`src/rtl/mesh_port_arbiter.sv`:
```
// mesh_port_arbiter: round-robin arbiter with a one-word output buffer for one mesh router output port
module mesh_port_arbiter #(
    parameter int N_IN    = 5,
    parameter int pckg_sz = 40,
    parameter int IDX_W   = $clog2(N_IN)
) (
    input  logic                    clk,
    input  logic                    reset,
    input  logic [N_IN-1:0]         pndng_in,
    input  logic [N_IN*pckg_sz-1:0] data_in,
    output logic [N_IN-1:0]         pop,
    output logic                    pndng,
    output logic [pckg_sz-1:0]      data_out,
    input  logic                    popin,
    output logic [IDX_W-1:0]        last_grant,
    output logic                    busy
);
    typedef enum logic [1:0] {IDLE, GRANT, HOLD} state_t;

    state_t           state, state_n;
    logic [IDX_W-1:0] w, win, idx;
    logic             any, ok, found;

    assign any   = |pndng_in;
    assign ok    = pndng_in[w];
    assign pndng = state == HOLD;
    assign busy  = state != IDLE;
    // The grant register selects the pop line; gating with the request suppresses the pop of an aborted grant.
    assign pop   = state == GRANT ? pndng_in & (N_IN'(1) << w) : '0;

    // Round-robin search: first requester after last_grant, wrapping at N_IN-1.
    always_comb begin
        found = 1'b0;
        win   = '0;
        idx   = last_grant;
        for (int k = 0; k < N_IN; k++) begin
            idx = idx == IDX_W'(N_IN - 1) ? '0 : idx + 1'b1;
            if (!found && pndng_in[idx]) begin
                found = 1'b1;
                win   = idx;
            end
        end
    end

    // Next-state: GRANT lasts one cycle, HOLD waits for popin before re-arbitrating.
    always_comb begin
        state_n = state;
        state_n = state == IDLE  ? (any ? GRANT : IDLE) :
                  state == GRANT ? (ok ? HOLD : IDLE) :
                  popin          ? (any ? GRANT : IDLE) : HOLD;
    end

    // State, grant index, priority pointer and output buffer.
    always_ff @(posedge clk) begin
        if (reset) begin
            state      <= IDLE;
            w          <= '0;
            last_grant <= IDX_W'(N_IN - 1);
            data_out   <= '0;
        end else begin
            state <= state_n;
            if (state_n == GRANT) w <= win;
            if (state == GRANT && ok) begin
                last_grant <= w;
                data_out   <= data_in[int'(w)*pckg_sz +: pckg_sz];
            end
        end
    end
endmodule
```
`config.mk`:
```
export PLATFORM = asap7
export DESIGN_NAME = mesh_port_arbiter
export DESIGN_NICKNAME = d
export VERILOG_FILES = /design/src/rtl/mesh_port_arbiter.sv
export SDC_FILE = /design/constraint.sdc
export NUM_CORES = 1
export LEC_CHECK = 0
export BUFFER_PORTS_ARGS = -buffer_cell BUFx2_ASAP7_75t_R
export CORE_MARGIN = 1
export CORE_UTILIZATION = 49
export CORNER = BC
export CTS_CLUSTER_SIZE = 24
export DETAILED_ROUTE_END_ITERATION = 7
export PLACE_DENSITY_LB_ADDON = 0.1
export SETUP_SLACK_MARGIN = 50.0
export SYNTH_ARGS = -nofsm -noshare
export SYNTH_HDL_FRONTEND = slang
export SYNTH_SLANG_ARGS = --single-unit
```
`constraint.sdc`:
```
# times in ps, capacitances in fF
create_clock -name clk -period 248 [get_ports clk]
set_input_delay 49.6 -clock clk [delete_from_list [all_inputs] [get_ports clk]]
set_output_delay 49.6 -clock clk [all_outputs]
set_load 1 [all_outputs]
```
`asap7_excerpts/config.mk`:
```
# Excerpt of asap7/config.mk
# A value set with ?= is a default, which the design's own settings replace.
export DONT_USE_CELLS          = *x1p*_ASAP7* *xp*_ASAP7*
export DONT_USE_CELLS          += SDF* ICG*
export IO_PLACER_H             ?= M4
export IO_PLACER_V             ?= M5
export MIN_ROUTING_LAYER       ?= M2
export MIN_CLK_ROUTING_LAYER   ?= M4
export MAX_ROUTING_LAYER       ?= M7
```
`asap7_excerpts/tech.lef`:
```
# Excerpt of asap7/lef/asap7_tech_1x_201209.lef
LAYER M2
  TYPE ROUTING ;
  DIRECTION HORIZONTAL ;
  WIDTH 0.018 ;
  PITCH 0.045 0.036 ;
END M2
LAYER M3
  TYPE ROUTING ;
  DIRECTION VERTICAL ;
  PITCH 0.036 ;
  WIDTH 0.018 ;
END M3
LAYER M4
  TYPE ROUTING ;
  DIRECTION HORIZONTAL ;
  PITCH 0.048 ;
  WIDTH 0.024 ;
END M4
LAYER M5
  TYPE ROUTING ;
  DIRECTION VERTICAL ;
  PITCH 0.048 ;
  WIDTH 0.024 ;
END M5
LAYER M6
  TYPE ROUTING ;
  DIRECTION HORIZONTAL ;
  PITCH 0.064 ;
  WIDTH 0.032 ;
END M6
LAYER M7
  TYPE ROUTING ;
  DIRECTION VERTICAL ;
  PITCH 0.064 ;
  WIDTH 0.032 ;
  TYPE ROUTING ;
  DIRECTION VERTICAL ;
END M7
# Excerpt of asap7/lef/asap7sc7p5t_28_R_1x_220121a.lef
SITE asap7sc7p5t
  CLASS CORE ;
  SIZE 0.054 BY 0.270 ;
END asap7sc7p5t
```
`asap7_excerpts/setRC.tcl`:
```
# Excerpt of asap7/setRC.tcl
# Resistance in kohm and capacitance in fF, per um of wire. Final timing uses extracted values instead.
set_layer_rc -layer M2 -resistance 4.62311E-02 -capacitance 1.84542E-01
set_layer_rc -layer M3 -resistance 3.63251E-02 -capacitance 1.53955E-01
set_layer_rc -layer M4 -resistance 2.03083E-02 -capacitance 1.89434E-01
set_layer_rc -layer M5 -resistance 1.93005E-02 -capacitance 1.71593E-01
set_layer_rc -layer M6 -resistance 1.18619E-02 -capacitance 1.76146E-01
set_layer_rc -layer M7 -resistance 1.25311E-02 -capacitance 1.47030E-01
set_wire_rc -signal -resistance 3.23151E-02 -capacitance 1.73323E-01
set_wire_rc -clock -resistance 5.13971E-02 -capacitance 1.44549E-01
```
`asap7_excerpts/cells.lib`:
```
/* Excerpt of the cell library that the flow read, with its values unchanged. It holds, for a
   selection of cell families, the type with the most instances after synthesis of run 1. It also
   covers part of the worst setup path after synthesis of run 1. Some of that path's arcs have their
   delay table, in full. Where several tables fit an arc's edges, the slowest sets its delay; tables
   that set no delay on this path are left out. The other tables are samples, cut to their first
   index points. All files have the units and conditions of the first. Everything else is left out.
   */
/* asap7/lib/NLDM/asap7sc7p5t_INVBUF_RVT_FF_nldm_220122.lib.gz */
library (asap7sc7p5t_INVBUF_RVT_FF_nldm_211120) {
  delay_model : table_lookup;
  capacitive_load_unit (1,ff);
  leakage_power_unit : "1pW";
  time_unit : "1ps";
  voltage_unit : "1V";
  nom_temperature : 0;
  nom_voltage : 0.77;
  operating_conditions (PVT_0P77V_0C) {
    process : 1;
    temperature : 0;
    voltage : 0.77;
  }
  lu_table_template (delay_template_7x7_x1) {
    variable_1 : input_net_transition;
    variable_2 : total_output_net_capacitance;
  }
  cell (BUFx6f_ASAP7_75t_R) {
    area : 0.1458;
    pin (Y) {
      direction : output;
      function : "A";
      timing () {
        related_pin : "A";
        timing_sense : positive_unate;
        timing_type : combinational;
        cell_fall (delay_template_7x7_x1) {
          index_1 ("5, 10, 20, 40, 80, 160, 320");
          index_2 ("2.88, 5.76, 11.52, 23.04, 46.08, 92.16, 184.32");
          values ( \
            "11.6621, 13.293, 16.0337, 20.8956, 30.1405, 48.369, 84.7359", \
            "13.3651, 14.9841, 17.745, 22.5971, 31.841, 50.0699, 86.4332", \
            "16.4406, 18.0847, 20.795, 25.6444, 34.9128, 53.1437, 89.5148", \
            "20.8547, 22.59, 25.426, 30.38, 39.6808, 57.9089, 94.2168", \
            "27.0463, 28.9333, 31.9833, 37.1106, 46.4456, 64.7215, 101.006", \
            "35.7222, 37.8226, 41.1084, 46.4533, 55.8543, 74.0139, 110.301", \
            "48.2373, 50.5824, 54.2681, 60.1279, 69.7688, 87.9994, 124.265" \
          );
        }
      }
    }
    pin (A) {
      direction : input;
      capacitance : 1.33316;
      rise_capacitance : 1.33316;
      fall_capacitance : 1.32962;
    }
  }
  cell (INVx1_ASAP7_75t_R) {
    area : 0.04374;
    leakage_power () {
      value : 32.6162;
    }
    pin (Y) {
      direction : output;
      function : "!A";
    }
    pin (A) {
      direction : input;
      capacitance : 0.683716;
      rise_capacitance : 0.683678;
      fall_capacitance : 0.683716;
    }
  }
}
/* asap7/lib/NLDM/asap7sc7p5t_OA_RVT_FF_nldm_211120.lib.gz */
library (asap7sc7p5t_OA_RVT_FF_nldm_211120) {
  lu_table_template (delay_template_7x7_x1) {
    variable_1 : input_net_transition;
    variable_2 : total_output_net_capacitance;
  }
  power_lut_template (power_template_7x7_x1) {
    variable_1 : input_transition_time;
    variable_2 : total_output_net_capacitance;
  }
  cell (OA211x2_ASAP7_75t_R) {
    area : 0.11664;
    leakage_power () {
      value : 109.87;
    }
    pin (Y) {
      direction : output;
      function : "(A1 * B * C) + (A2 * B * C)";
      timing () {
        related_pin : "B";
        timing_sense : positive_unate;
        timing_type : combinational;
        when : "(A1 * !A2 * C)";
        cell_rise (delay_template_7x7_x1) {
          index_1 ("5, 10, 20, 40, 80, 160, 320");
          index_2 ("1.44, 2.88, 5.76, 11.52, 23.04, 46.08, 92.16");
          values ( \
            "19.9853, 22.859, 27.6357, 35.9594, 51.4934, 81.8854, 142.439", \
            "21.0047, 23.8775, 28.6563, 36.9866, 52.5196, 82.9174, 143.468", \
            "23.1398, 26.0131, 30.7879, 39.1017, 54.6335, 85.0333, 145.587", \
            "26.4805, 29.3783, 34.2161, 42.6223, 58.17, 88.5883, 149.136", \
            "31.1731, 34.1676, 39.0616, 47.5133, 63.1819, 93.7542, 154.264", \
            "36.3598, 39.571, 44.6272, 53.0895, 68.7343, 99.3143, 159.993", \
            "40.5788, 44.1709, 49.7275, 58.5501, 74.2858, 104.497, 165.414" \
          );
        }
      }
      internal_power () {
        related_pin : "C";
        when : "(!A1 * A2 * B)";
        rise_power (power_template_7x7_x1) {
          index_1 ("5, 10, 20");
          index_2 ("1.44, 2.88, 5.76");
          values ( \
            "0.241871, 0.248194, 0.257926", \
            "0.239628, 0.245737, 0.255553", \
            "0.236844, 0.242005, 0.245015" \
          );
        }
      }
    }
    pin (A1) {
      direction : input;
      capacitance : 0.541166;
      rise_capacitance : 0.536639;
      fall_capacitance : 0.541166;
    }
    pin (A2) {
      direction : input;
      capacitance : 0.570419;
      rise_capacitance : 0.570067;
      fall_capacitance : 0.570419;
    }
    pin (B) {
      direction : input;
      capacitance : 0.437017;
      rise_capacitance : 0.437017;
      fall_capacitance : 0.430291;
    }
    pin (C) {
      direction : input;
      capacitance : 0.447261;
      rise_capacitance : 0.447261;
      fall_capacitance : 0.439142;
    }
  }
}
/* asap7/lib/NLDM/asap7sc7p5t_SIMPLE_RVT_FF_nldm_211120.lib.gz */
library (asap7sc7p5t_SIMPLE_RVT_FF_nldm_250407) {
  lu_table_template (delay_template_7x7) {
    variable_1 : input_net_transition;
    variable_2 : total_output_net_capacitance;
  }
  power_lut_template (power_template_7x7) {
    variable_1 : input_transition_time;
    variable_2 : total_output_net_capacitance;
  }
  cell (AND3x2_ASAP7_75t_R) {
    area : 0.10206;
    pin (Y) {
      direction : output;
      function : "(A * B * C)";
      timing () {
        related_pin : "C";
        timing_sense : positive_unate;
        timing_type : combinational;
        cell_rise (delay_template_7x7) {
          index_1 ("5, 10, 20, 40, 80, 160, 320");
          index_2 ("1.44, 2.88, 5.76, 11.52, 23.04, 46.08, 92.16");
          values ( \
            "20.8595, 23.7911, 28.6501, 37.0738, 52.7043, 83.2407, 144.086", \
            "21.5565, 24.4839, 29.3456, 37.7633, 53.3973, 83.9436, 144.774", \
            "22.8341, 25.763, 30.6164, 39.0352, 54.6688, 85.2211, 146.055", \
            "24.8464, 27.8319, 32.7705, 41.267, 56.9442, 87.4818, 148.321", \
            "27.9655, 31.0326, 36.036, 44.6269, 60.4475, 91.0697, 151.908", \
            "32.5601, 35.8158, 40.9738, 49.7267, 65.5362, 96.2103, 157.218", \
            "38.5549, 42.1204, 47.6565, 56.7682, 72.9357, 103.655, 164.643" \
          );
        }
      }
    }
    pin (A) {
      direction : input;
      capacitance : 0.654126;
      rise_capacitance : 0.653265;
      fall_capacitance : 0.654126;
    }
    pin (B) {
      direction : input;
      capacitance : 0.612335;
      rise_capacitance : 0.612335;
      fall_capacitance : 0.60135;
    }
    pin (C) {
      direction : input;
      capacitance : 0.645518;
      rise_capacitance : 0.645518;
      fall_capacitance : 0.633676;
    }
  }
  cell (NAND2x1_ASAP7_75t_R) {
    area : 0.08748;
    cell_leakage_power : 73.0228;
    leakage_power () {
      value : 73.0228;
    }
    pin (Y) {
      direction : output;
      function : "(!A) + (!B)";
      internal_power () {
        related_pin : "B";
        rise_power (power_template_7x7) {
          index_1 ("5, 10");
          index_2 ("0.72, 1.44");
          values ( \
            "0.258992, 0.283162", \
            "0.236216, 0.257186" \
          );
        }
      }
    }
    pin (A) {
      direction : input;
      capacitance : 1.07898;
      rise_capacitance : 1.07898;
      fall_capacitance : 1.04531;
    }
    pin (B) {
      direction : input;
      capacitance : 1.08055;
      rise_capacitance : 1.07894;
      fall_capacitance : 1.08055;
    }
  }
}
```
# Yosys cells after proc, flatten, opt, wreduce, memory -nomap -nowiden
# Cells that the tools add are included.
# totals
output_inout_bits,50
inputBits,208
elab_cells,71
regBits,48
# op_classes
addsub,5
mul,1
n_lt_le_gt_ge,6
shifts,2
eq_ne,8
n_mux,32
n_reduce_logical,12
n_bitwise,1
# op_table
cell,count
indexed part select 200 x 10 -> 40 bit,1
two-way mux 3 bit,10
less-than comparator 3 x 4 -> 1 bit (second input constant),6
binary-select mux 1 bit (select 3 bit),6
adder 3 x 1 -> 3 bit (second input constant),5
equality test 3 bit (second input constant),5
two-way mux 1 bit,11
two-way mux 2 bit,4
multiplier 3 x 3 -> 6 bit (second input constant),1
bitwise AND 5 bit,1
logical AND 1 bit,5
two-way mux 5 bit,1
OR reduction 5 bit,1
<< shifter 1 x 3 -> 5 bit (first input constant),1
equality test 2 x 1 -> 1 bit (second input constant),2
logical NOT 1 bit,4
equality test 2 bit (second input constant),1
logical NOT 2 bit,1
nonzero test 2 bit,1

# Depth between registers and ports, before layout
# Gate-level depths: netlist of run 1.
# depth
word_depth,17
mapped_depth,9

# Worst setup path before layout of run 1
# No wires, ideal clock.
# synth_timing
kind,register to register
from,register w[2]
to,register data_out[22]
path_stages_with_launch,10
setup_ps,15.2
arrival_ps,200.1
path_slack_ps,32.7
path_cell_list,DFFHQNx1 > INVx1 > AND3x2 > AND3x4 > AO21x2 > NOR3x2 > BUFx6f > BUFx6f > NAND2x1 > OA211x2
# synth_via
elab_chain_len,3
elab_cells_between_ends,5
# synth_lines
element,line_no,rtl
from (decl),21,"logic [IDX_W-1:0] w, win, idx;"
from (signal assigned),62,if (state_n == GRANT) w <= win;
branches (longest 3 deep; another with multiplier 3 x 3 -> 6 bit),--,
to (signal assigned),65,data_out <= data_in[int'(w)*pckg_sz +: pckg_sz];
to (decl),13,"output logic [pckg_sz-1:0] data_out,"
# Parallel ways; which one is timed is not known. The select of a mux whose other input is x is not followed.
# A chain may end at the register's enable or synchronous reset.

# Worst setup path in the final report of run 1
# layout_timing
from,register state[0]
to,output pop[3]
# layout_via
elab_chain_len,2
# layout_lines
element,line_no,rtl
from (decl),20,"state_t state, state_n;"
from (signal assigned),61,state <= state_n;
equality test 2 x 1 -> 1 bit,29,assign pop = state == GRANT ? pndng_in & (N_IN'(1) << w) : '0;
two-way mux 5 bit,29,
to (decl),11,"output logic [N_IN-1:0] pop,"
# Every way passes these cells.

# Cells and area after synthesis of run 1, for the excerpt's cell types
# synth_cells_by_type
cell_type,count,total_area_um2
INVx1,133,5.817
NAND2x1,88,7.698
OA211x2,85,9.914
BUFx6f,3,0.437
AND3x2,3,0.306
other types (31),355,43.725
all cells,667,67.899

# Worst setup path after synthesis of run 1, arc by arc
# No wires, ideal clock.
# synth_launch
kind,register to register
launch_clock_arrival_ps,0.0
# synth_path_arcs
cell_type,pins,edges,input_transition_ps,output_load_fF,cell_delay_ps,t_out_ps
DFFHQNx1,CLK to QN,rise to fall,0.0,4.19,44.1,44.1
INVx1,A to Y,fall to rise,30.9,1.27,12.9,56.9
AND3x2,C to Y,rise to rise,15.5,3.38,26.0,83.0
AND3x4,C to Y,rise to rise,16.5,2.20,21.9,104.9
AO21x2,B to Y,rise to rise,9.4,3.48,16.3,121.2
NOR3x2,C to Y,rise to fall,14.5,3.18,14.8,135.9
BUFx6f,A to Y,fall to fall,17.8,9.51,19.2,155.1
BUFx6f,A to Y,fall to fall,11.7,10.81,17.9,173.0
NAND2x1,B to Y,fall to rise,12.6,0.44,7.5,180.5
OA211x2,B to Y,rise to rise,11.0,0.62,19.6,200.1
# synth_path_end
arrival_ps,200.1
required_time_ps,232.8
path_slack_ps,32.7

==> metrics.cfg, run 1 <==
[run_status]
outcome = finished clean

[sta]
fin_skew_ps = 2.26
tns_ps = 0
max_freq_mhz = 4570
tightestPinTransition_ps = 92.0
slew_headroom_pct = 71.3
fin_crit_sh_pct = 88.2
slew_violations = 0
min_period_ps = 219
hold_violations = 0
rsz0062_at_grt = yes
fin_ws_ps = 29.2
finalSetupViolations = 0

[grt]
grt_usage_pct = 12.5
grt_max_degree = 49
grt_pass1_vias = 6812
grt_pass1_wl_um = 3140
overflow = 0

[worst_hold_path]
worstHoldPathType = input pin to flip-flop
min_to = last_grant[1]
worstHoldPathCells = 2
hp-start = reset

[logic_synthesis]
syn_avg_cell_area_um2 = 0.102
synth_top_area_share_pct = 20.6
ys_ff_latch = 48
yosys.area.top_type = DFFHQNx1
syn_nets = 875
ys_seq_area_share_pct = 20.6
yosysWarnings = 1
synthCells = 667
synth_area_um2 = 67.9
synthDistinctLibCells = 36
async_reset_ff_share_pct = 0
yosys-top-cells-area = DFFHQNx1 21%, OA211x2 15%, NAND2x1 11%
synthFlopType = DFFHQNx1

[pwr]
power_leakage_nw = 63.1
vdd_drop_max_mv = 9.08
p_per_area_nw_per_um2 = 28700

[floorplanning]
die_h_um = 13.8
coreArea_um2 = 136
rows = 43
die_width_um = 13.8
initial_core_util_pct = 49.9
ios = 258
die-area_um2 = 190

[worst_setup_path]
cp-start-kind = flip-flop
r2r-start = w[1]
worstPathMaxFanout = 3
arrival_ps = 169
reg2regPathDepth = 8
ff2ff_setup_slack_ps = 31
crit_type = flip-flop to output port
worst_ep_required_time_ps = 198
rr_endpoint = data_out[14]
cp-end-kind = output port

[drt]
dr_wl_m3_um = 899
wirelength_m2_um = 686
wl_um = 1990
avgViaCountPerCell = 6.91
route.top_layer_used = M5
drc = 0
antenna_left = 0
drt_iter0_markers = 181
drt_pass1_iterations = 4
dr_wl_m4_um = 240
wl_per_cell_um = 1.96
vias = 7016

[layout]
nNetsFinal = 1138
syn2layout_area_growth_pct = 37.2
n_antenna_cell = 0
final_common_cell = BUFx2
fillCellCount = 801
final_cell_mix = 253 x BUFx2, 131 x INVx1, 85 x NAND2x1, 85 x OA211x2, 52 x AO21x1
drive_gt1_share_pct = 57.3

[clocking]
cts_max_path_buffers = 2
clock-root-buffer = BUFx4
numCtsBuffers = 5
cts_max_level = 2
cts_sinks = 48
clk_pin_slew_ps = 19
clk_latency_ps = 43
cts_tree = built

[placement]
place_hpwl_um = 1480
gp_congestion = 0.590
post-place-ws_ps = 24.9
port_buffers = 257

[flow_run]
drv_cap = 0

==> metrics by stage <==
| step | instance area (µm²) | power, mW | std cells | hold WS [ps] | utilization [%] |
|---|---|---|---|---|---|
| final | 93.2 | 2.68 | 1016 | 17.3 | 68.5 |
| after global routing | 93.2 | 2.78 | 1016 | 17.6 | 68.5 |
| after CTS | 92.3 | 2.64 | 1013 | 17.3 | 67.8 |
| after detailed placement | 87.3 | 2.32 | 976 | 56.3 | 64.2 |
| after global placement | 87.3 | 2.30 | 976 | 56.3 | 64.2 |
| after floorplan | 68.6 | 2.04 | 667 | 44.9 | - |
==> state kept, by name, summed over array words and instances (netlist names) <==
| name | count |
|---|---|
| state | 2 |
| w | 3 |
| data_out | 40 |
| last_grant | 3 |
==> cell families (layout without fill, tap and decap cells) <==
| family | after synthesis | count (layout) | synth area share (%) |
|---|---|---|---|
| adder cells (fa/ha/maj) | 1 | 1 | 0.193 |
| flip-flops | 48 | 48 | 20.6 |
| XOR/XNOR | 4 | 4 | 0.945 |
| buffers and inverters | 193 | 455 | 15.4 |
| AO/OA/AOI/OAI | 207 | 207 | 34.6 |
| AND/OR/NAND/NOR | 214 | 215 | 28.2 |
==> worst max-delay path: stages, from the launching register on <==
cell and delay, ps:
DFFHQNx1 43, INVx2 10, AND2x4 17, AND3x4 21, AND3x4 22, BUFx6f 12
==> synth_stat cells, types with 5 or more instances <==
cell type	number
BUFx3	7
INVx1	133
AO32x1	41
NAND2x1	88
AOI221x1	5
DFFHQNx1	48
OA21x2	5
AO21x1	53
OR2x2	42
BUFx2	48
AND2x2	51
AND3x1	11
OA211x2	85
NOR2x1	9
==> cell type report <==
| class | instances | area, µm² | area share (%) |
|---|---|---|---|
| sequential | 48 | 14.0 | 15.1 |
| tap | 86 | 2.51 | 2.69 |
| clock buffer | 7 | 0.816 | 0.876 |
| timing repair buffer | 313 | 25.0 | 26.9 |
| multi-input combinational | 427 | 44.8 | 48.1 |
| inverter | 135 | 5.98 | 6.42 |
==> power by group <==
part | switching [mW] | internal [mW] | total, mW
clock network | 0.0929 | 0.0810 | 0.174
logic | 0.852 | 1.06 | 1.91
registers | 0.0916 | 0.497 | 0.589
total | 1.04 | 1.64 | 2.68
==> worst max-delay path by stage <==
stage	start	end	slack [ps]
3_5_place_dp	last_grant[0]	w[2]	25
3_3_place_gp	last_grant[0]	w[2]	29
2_1_floorplan	w[2]	data_out[15]	37
5_1_grt	state[0]	pop[3]	27
6_report	state[0]	pop[3]	29
4_1_cts	state[0]	pop[3]	31
==> layer usage <==
metal | vias up | track usage [%]
M2 | 3563 | 26.6
M3 | 531 | 24.1
M1 | 2765 | -
M5 | 0 | 6.14
M7 | - | 0
M6 | 0 | 0
M4 | 157 | 4.31
==> what timing repair did <==
item,4_1_cts,5_1_grt
gates cloned,8,1
setup buffers,22,2
gates resized for setup,38,16
hold buffers,0,0
pin swaps,10,7
setup endpoints to repair,52,53
Power figures use the tool's default switching activity.
==> run 2, diff against run 1 <==
--- a/config.mk
+++ b/config.mk
@@ -11,7 +11,7 @@
 export CORNER = BC
 export CTS_CLUSTER_SIZE = 24
 export DETAILED_ROUTE_END_ITERATION = 7
-export PLACE_DENSITY_LB_ADDON = 0.1
+export PLACE_DENSITY = 0.83
 export SETUP_SLACK_MARGIN = 50.0
 export SYNTH_ARGS = -nofsm -noshare
 export SYNTH_HDL_FRONTEND = slang
==> run 2 against run 1 <==
Fmax shrank 3.6%. Core utilization grew 0.53 points. Combinational power is essentially flat. Non-clock buffer count shrank 6. Via count shrank 0.36%. Die area is the same.
==> metrics.cfg, run 2 (synthesis results as in run 1) <==
[placement]
gp_congestion = 0.595
port_buffers = 257
place_hpwl_um = 1500

[drt]
drt_pass1_iterations = 4
dr_wl_m4_um = 271
avgViaCountPerCell = 6.92
drt_iter0_markers = 205
antenna_left = 0
wirelength_m2_um = 723
wl_um = 2060
drc = 0
vias = 6991
wl_per_cell_um = 2.04
dr_wl_m3_um = 894

[layout]
nNetsFinal = 1131
top_register = data_out
final_cell_mix = 252 x BUFx2, 131 x INVx1, 87 x NAND2x1
drive_gt1_share_pct = 57.1
n_antenna_cell = 0
largest_register_ffs = 40
final_common_cell = BUFx2
reg.largest.list = data_out (40), last_grant (3), w (3)
syn2layout_area_growth_pct = 38.3

[sta]
rsz0062_at_grt = yes
hold_violations = 0
whs_ps = 18.1
fin_crit_sh_pct = 91.6
min_period_ps = 227
slew_violations = 0
tns_ps = 0
finalSetupViolations = 0
tightestPinTransition_ps = 125
slew_headroom_pct = 60.8
max_freq_mhz = 4400
fin_skew_ps = 2.22

[clocking]
cts_max_path_buffers = 2
numCtsBuffers = 5
clock-root-buffer = BUFx4
clk_latency_ps = 44
clk_pin_slew_ps = 21
cts_max_level = 2
cts_tree = built
cts_sinks = 48
hold_buffers = 0

[worst_setup_path]
cp-end-kind = flip-flop
worstPathMaxFanout = 51
cp-start-kind = flip-flop
ff2ff_setup_slack_ps = 21
crit_type = flip-flop to flip-flop
worst_ep_required_time_ps = 293
arrival_ps = 272

[flow_run]
drv_cap = 0

[pwr]
p_per_area_nw_per_um2 = 29700
p_sw_mw = 1.05
comb_power_share_pct = 69.2
power_leakage_nw = 65.0
power.total_mw = 2.79
swShare_pct = 37.7
clock_power_share_pct = 9.7
p_int_mw = 1.74
vdd_drop_max_mv = 10.7
power_frac_seq_pct = 21.1

[worst_hold_path]
worstHoldPathType = input pin to flip-flop

[grt]
grt_max_degree = 58
grt_pass1_wl_um = 3170
grt_pass1_vias = 6261
grt_usage_pct = 12.8
overflow = 0

[floorplanning]
die_h_um = 13.8
ios = 258
coreArea_um2 = 136
initial_core_util_pct = 49.9
rows = 43
die_width_um = 13.8
die-area_um2 = 190

[run_status]
outcome = finished clean

==> run 2: final timing paths <==
kind          startpoint            end  depth (start not counted)
min                reset  last_grant[1]                          2
min reg2reg  data_out[0]    data_out[0]                          2
max                 w[1]    data_out[8]                          7
max reg2reg         w[1]    data_out[8]                          7
==> run 2: stage by stage <==
| step | setup WS [ps] | utilization (%) | instance area (µm²) | std cells |
|---|---|---|---|---|
| after floorplan | 37.0 | - | 68.6 | 667 |
| after global placement | 10.6 | 63.9 | 87.0 | 971 |
| after detailed placement | 5.73 | 63.9 | 87.0 | 971 |
| after CTS | 27.7 | 68.3 | 93.0 | 1004 |
| after global routing | 21.9 | 69.0 | 93.9 | 1010 |
| final | 20.9 | 69.0 | 93.9 | 1010 |
==> run 2: routing by layer <==
metal  share of wire, %  global-route usage [%]  up-vias
M4                   13                    4.20      166
M6                    0                       0        0
M1                    -                       -     2750
M5                  8.3                    6.27        0
M7                    0                       0        -
M3                   43                    23.5      632
M2                   35                    29.2     3443
==> run 2: layout make-up <==
cell class / count / area [µm²]
repair buffers: 307 / 25.4
fillers: 799 / 42.2
flip-flops and latches: 48 / 14.1
inverters: 135 / 5.99
clock buffers: 8 / 1.50
well taps: 86 / 2.51
multi-input cells: 426 / 44.5
==> run 2: worst max-delay path, cell delays in order, from the launching register on <==
cell      delay, ps
DFFHQNx2         50
BUFx3            20
BUFx10           20
AND2x2           32
AO21x1           17
OR2x2            17
AO32x1           23
OA211x2          22
==> run 2: power groups by stage <==
| stage | clock (mW) | sequential [mW] | combinational (mW) |
|---|---|---|---|
| floorplan | 0 | 0.590 | 1.45 |
| global placement | 0 | 0.601 | 1.70 |
| detailed placement | 0 | 0.602 | 1.71 |
| CTS | 0.272 | 0.587 | 1.89 |
| global route | 0.282 | 0.595 | 2.01 |
| finish | 0.271 | 0.588 | 1.93 |
==> run 2: repair_timing <==
item                                   in CTS  in global routing
gates cloned                                7                  1
gates resized for setup                    48                  8
endpoints found under the hold margin       0                  0
setup endpoints to repair                  49                 53
setup buffers                              18                  5
pin swaps                                  14                 10
==> run 3, diff against run 2 <==
==> config.mk (replaced) <==
export PLATFORM = asap7
export DESIGN_NAME = mesh_port_arbiter
export DESIGN_NICKNAME = d
export VERILOG_FILES = /design/src/rtl/mesh_port_arbiter.sv
export SDC_FILE = /design/constraint.sdc
export NUM_CORES = 1
export LEC_CHECK = 0
export CORE_MARGIN = 1
export CORE_UTILIZATION = 64
export CORNER = BC
export CTS_CLUSTER_SIZE = 24
export DETAILED_ROUTE_END_ITERATION = 7
export DONT_BUFFER_PORTS = 1
export PLACE_DENSITY = 0.82
export SETUP_SLACK_MARGIN = 50.0
export SKIP_CTS_REPAIR_TIMING = 1
export SYNTH_ARGS = -nofsm -noshare
export SYNTH_HDL_FRONTEND = slang
export SYNTH_SLANG_ARGS = --single-unit
==> run 3 against run 2 <==
Count of clock-buffer cells in the layout down 1. First-iteration DRC count down 43%. Clock skew up 3.5 ps. Sequential power about the same. Highest routed layer unchanged. Setup slack better by 2.8 ps. Register-to-register slack better by 3 ps.
==> metrics.cfg, run 3 (synthesis results as in run 1) <==
[run_status]
outcome = finished clean

[placement]
port_buffers = 0
placed_cell_area_um2 = 68.0
post-place-ws_ps = 19.3
gp_congestion = 0.551
placed_cells = 704
place_hpwl_um = 1290

[drt]
drt_iter0_markers = 117
antenna_left = 0
wl_um = 1800
vias = 5951
drt_pass1_iterations = 4
avgViaCountPerCell = 7.96
drc = 0
wl_per_cell_um = 2.41

[sta]
max_freq_mhz = 4460
slew_headroom_pct = 67.2
tns_ps = 0
fin_skew_ps = 5.75
slew_violations = 0
hold_violations = 0
tightestPinTransition_ps = 105
fin_crit_sh_pct = 90.4
min_period_ps = 224
fin_ws_ps = 23.7
rsz0062_at_grt = yes
finalSetupViolations = 0

[worst_hold_path]
worstHoldPathCells = 2
worstHoldPathType = input pin to flip-flop

[clocking]
clk_pin_slew_ps = 33
cts_sinks = 48
clock-root-buffer = BUFx2
clk_latency_ps = 43
cts_tree = built
cts_max_path_buffers = 2
numCtsBuffers = 5
cts_max_level = 2

[worst_setup_path]
arrival_ps = 265
worst_ep_required_time_ps = 289
reg2regPathDepth = 6
worstPathMaxFanout = 57
crit_type = flip-flop to flip-flop
cp-start-kind = flip-flop
cp-end-kind = flip-flop

[layout]
top_register = data_out
final_cell_mix = 130 x INVx1, 85 x OA211x2, 83 x NAND2x1
n_antenna_cell = 0
fillCellCount = 531
largest_register_ffs = 40
stdcell_area_um2 = 76.0
drive_gt1_share_pct = 41.5
final_common_cell = INVx1
nNetsFinal = 881
reg.largest.list = data_out (40), last_grant (3), w (3)
syn2layout_area_growth_pct = 11.9
fin_cells = 748

[pwr]
power_leakage_nw = 55.1
vdd_drop_max_mv = 10.8
p_per_area_nw_per_um2 = 34200

[floorplanning]
ios = 258
die_h_um = 12.3
coreArea_um2 = 102
die_width_um = 12.3
initial_core_util_pct = 66.2
die-area_um2 = 151
rows = 37

[grt]
grt_pass1_wl_um = 2520
grt_pass1_vias = 5485
overflow = 0
grt_max_degree = 64
grt_usage_pct = 12.6

[flow_run]
drv_cap = 0

-- run 3: changes by cell type in the layout (fill, tap and decap cells not counted), sizes merged --
| cell | before | now |
|---|---|---|
| BUF | 315 | 64 |
| INV | 135 | 136 |
-- run 3: layout make-up --
cell class                      count  area [µm²]  area share (%)
Sequential cell                    48        14.0            18.5
Timing Repair Buffer               57        7.30            9.61
Inverter                          135        5.98            7.87
Multi-Input combinational cell    426        45.4            59.7
Clock buffer                        7        1.04            1.36
Tap cell                           74        2.16            2.84
Clock inverter                      1      0.0729          0.0960
-- run 3: per-stage QoR --
stage               hold WS [ps]  util (%)  power, mW
floorplan                   44.9         -       2.04
global placement            47.0      66.4       2.10
detailed placement          47.3      66.4       2.12
CTS                       -0.845      67.5       2.32
global route                10.3      74.1       2.68
finish                      12.4      74.1       2.60
-- run 3: report_power, final --
| group | total, mW | internal [mW] | switching (mW) |
|---|---|---|---|
| sequential | 0.590 | 0.497 | 0.0931 |
| clock | 0.211 | 0.111 | 0.100 |
| combinational | 1.80 | 0.980 | 0.815 |
| total | 2.60 | 1.59 | 1.01 |
-- run 3: layer usage --
metal / routed length (µm) / track usage, %
M7: 0 / 0
M6: 0 / 0
M5: 149 / 5.88
M4: 283 / 5.56
M3: 835 / 24.7
M2: 532 / 25.5
-- run 3: final timing paths --
kind	startpoint	endpoint	slack, ps
max	w[1]	data_out[17]	24
min	popin	state[1]	12
max reg2reg	w[1]	data_out[17]	24
min reg2reg	data_out[21]	data_out[21]	58
-- run 3: worst max-delay path: stages (launching register included) --
cell	delay, ps
DFFHQNx2	57
BUFx10	26
AND2x2	34
AO21x1	16
OR2x2	16
AO32x1	23
OA211x2	22
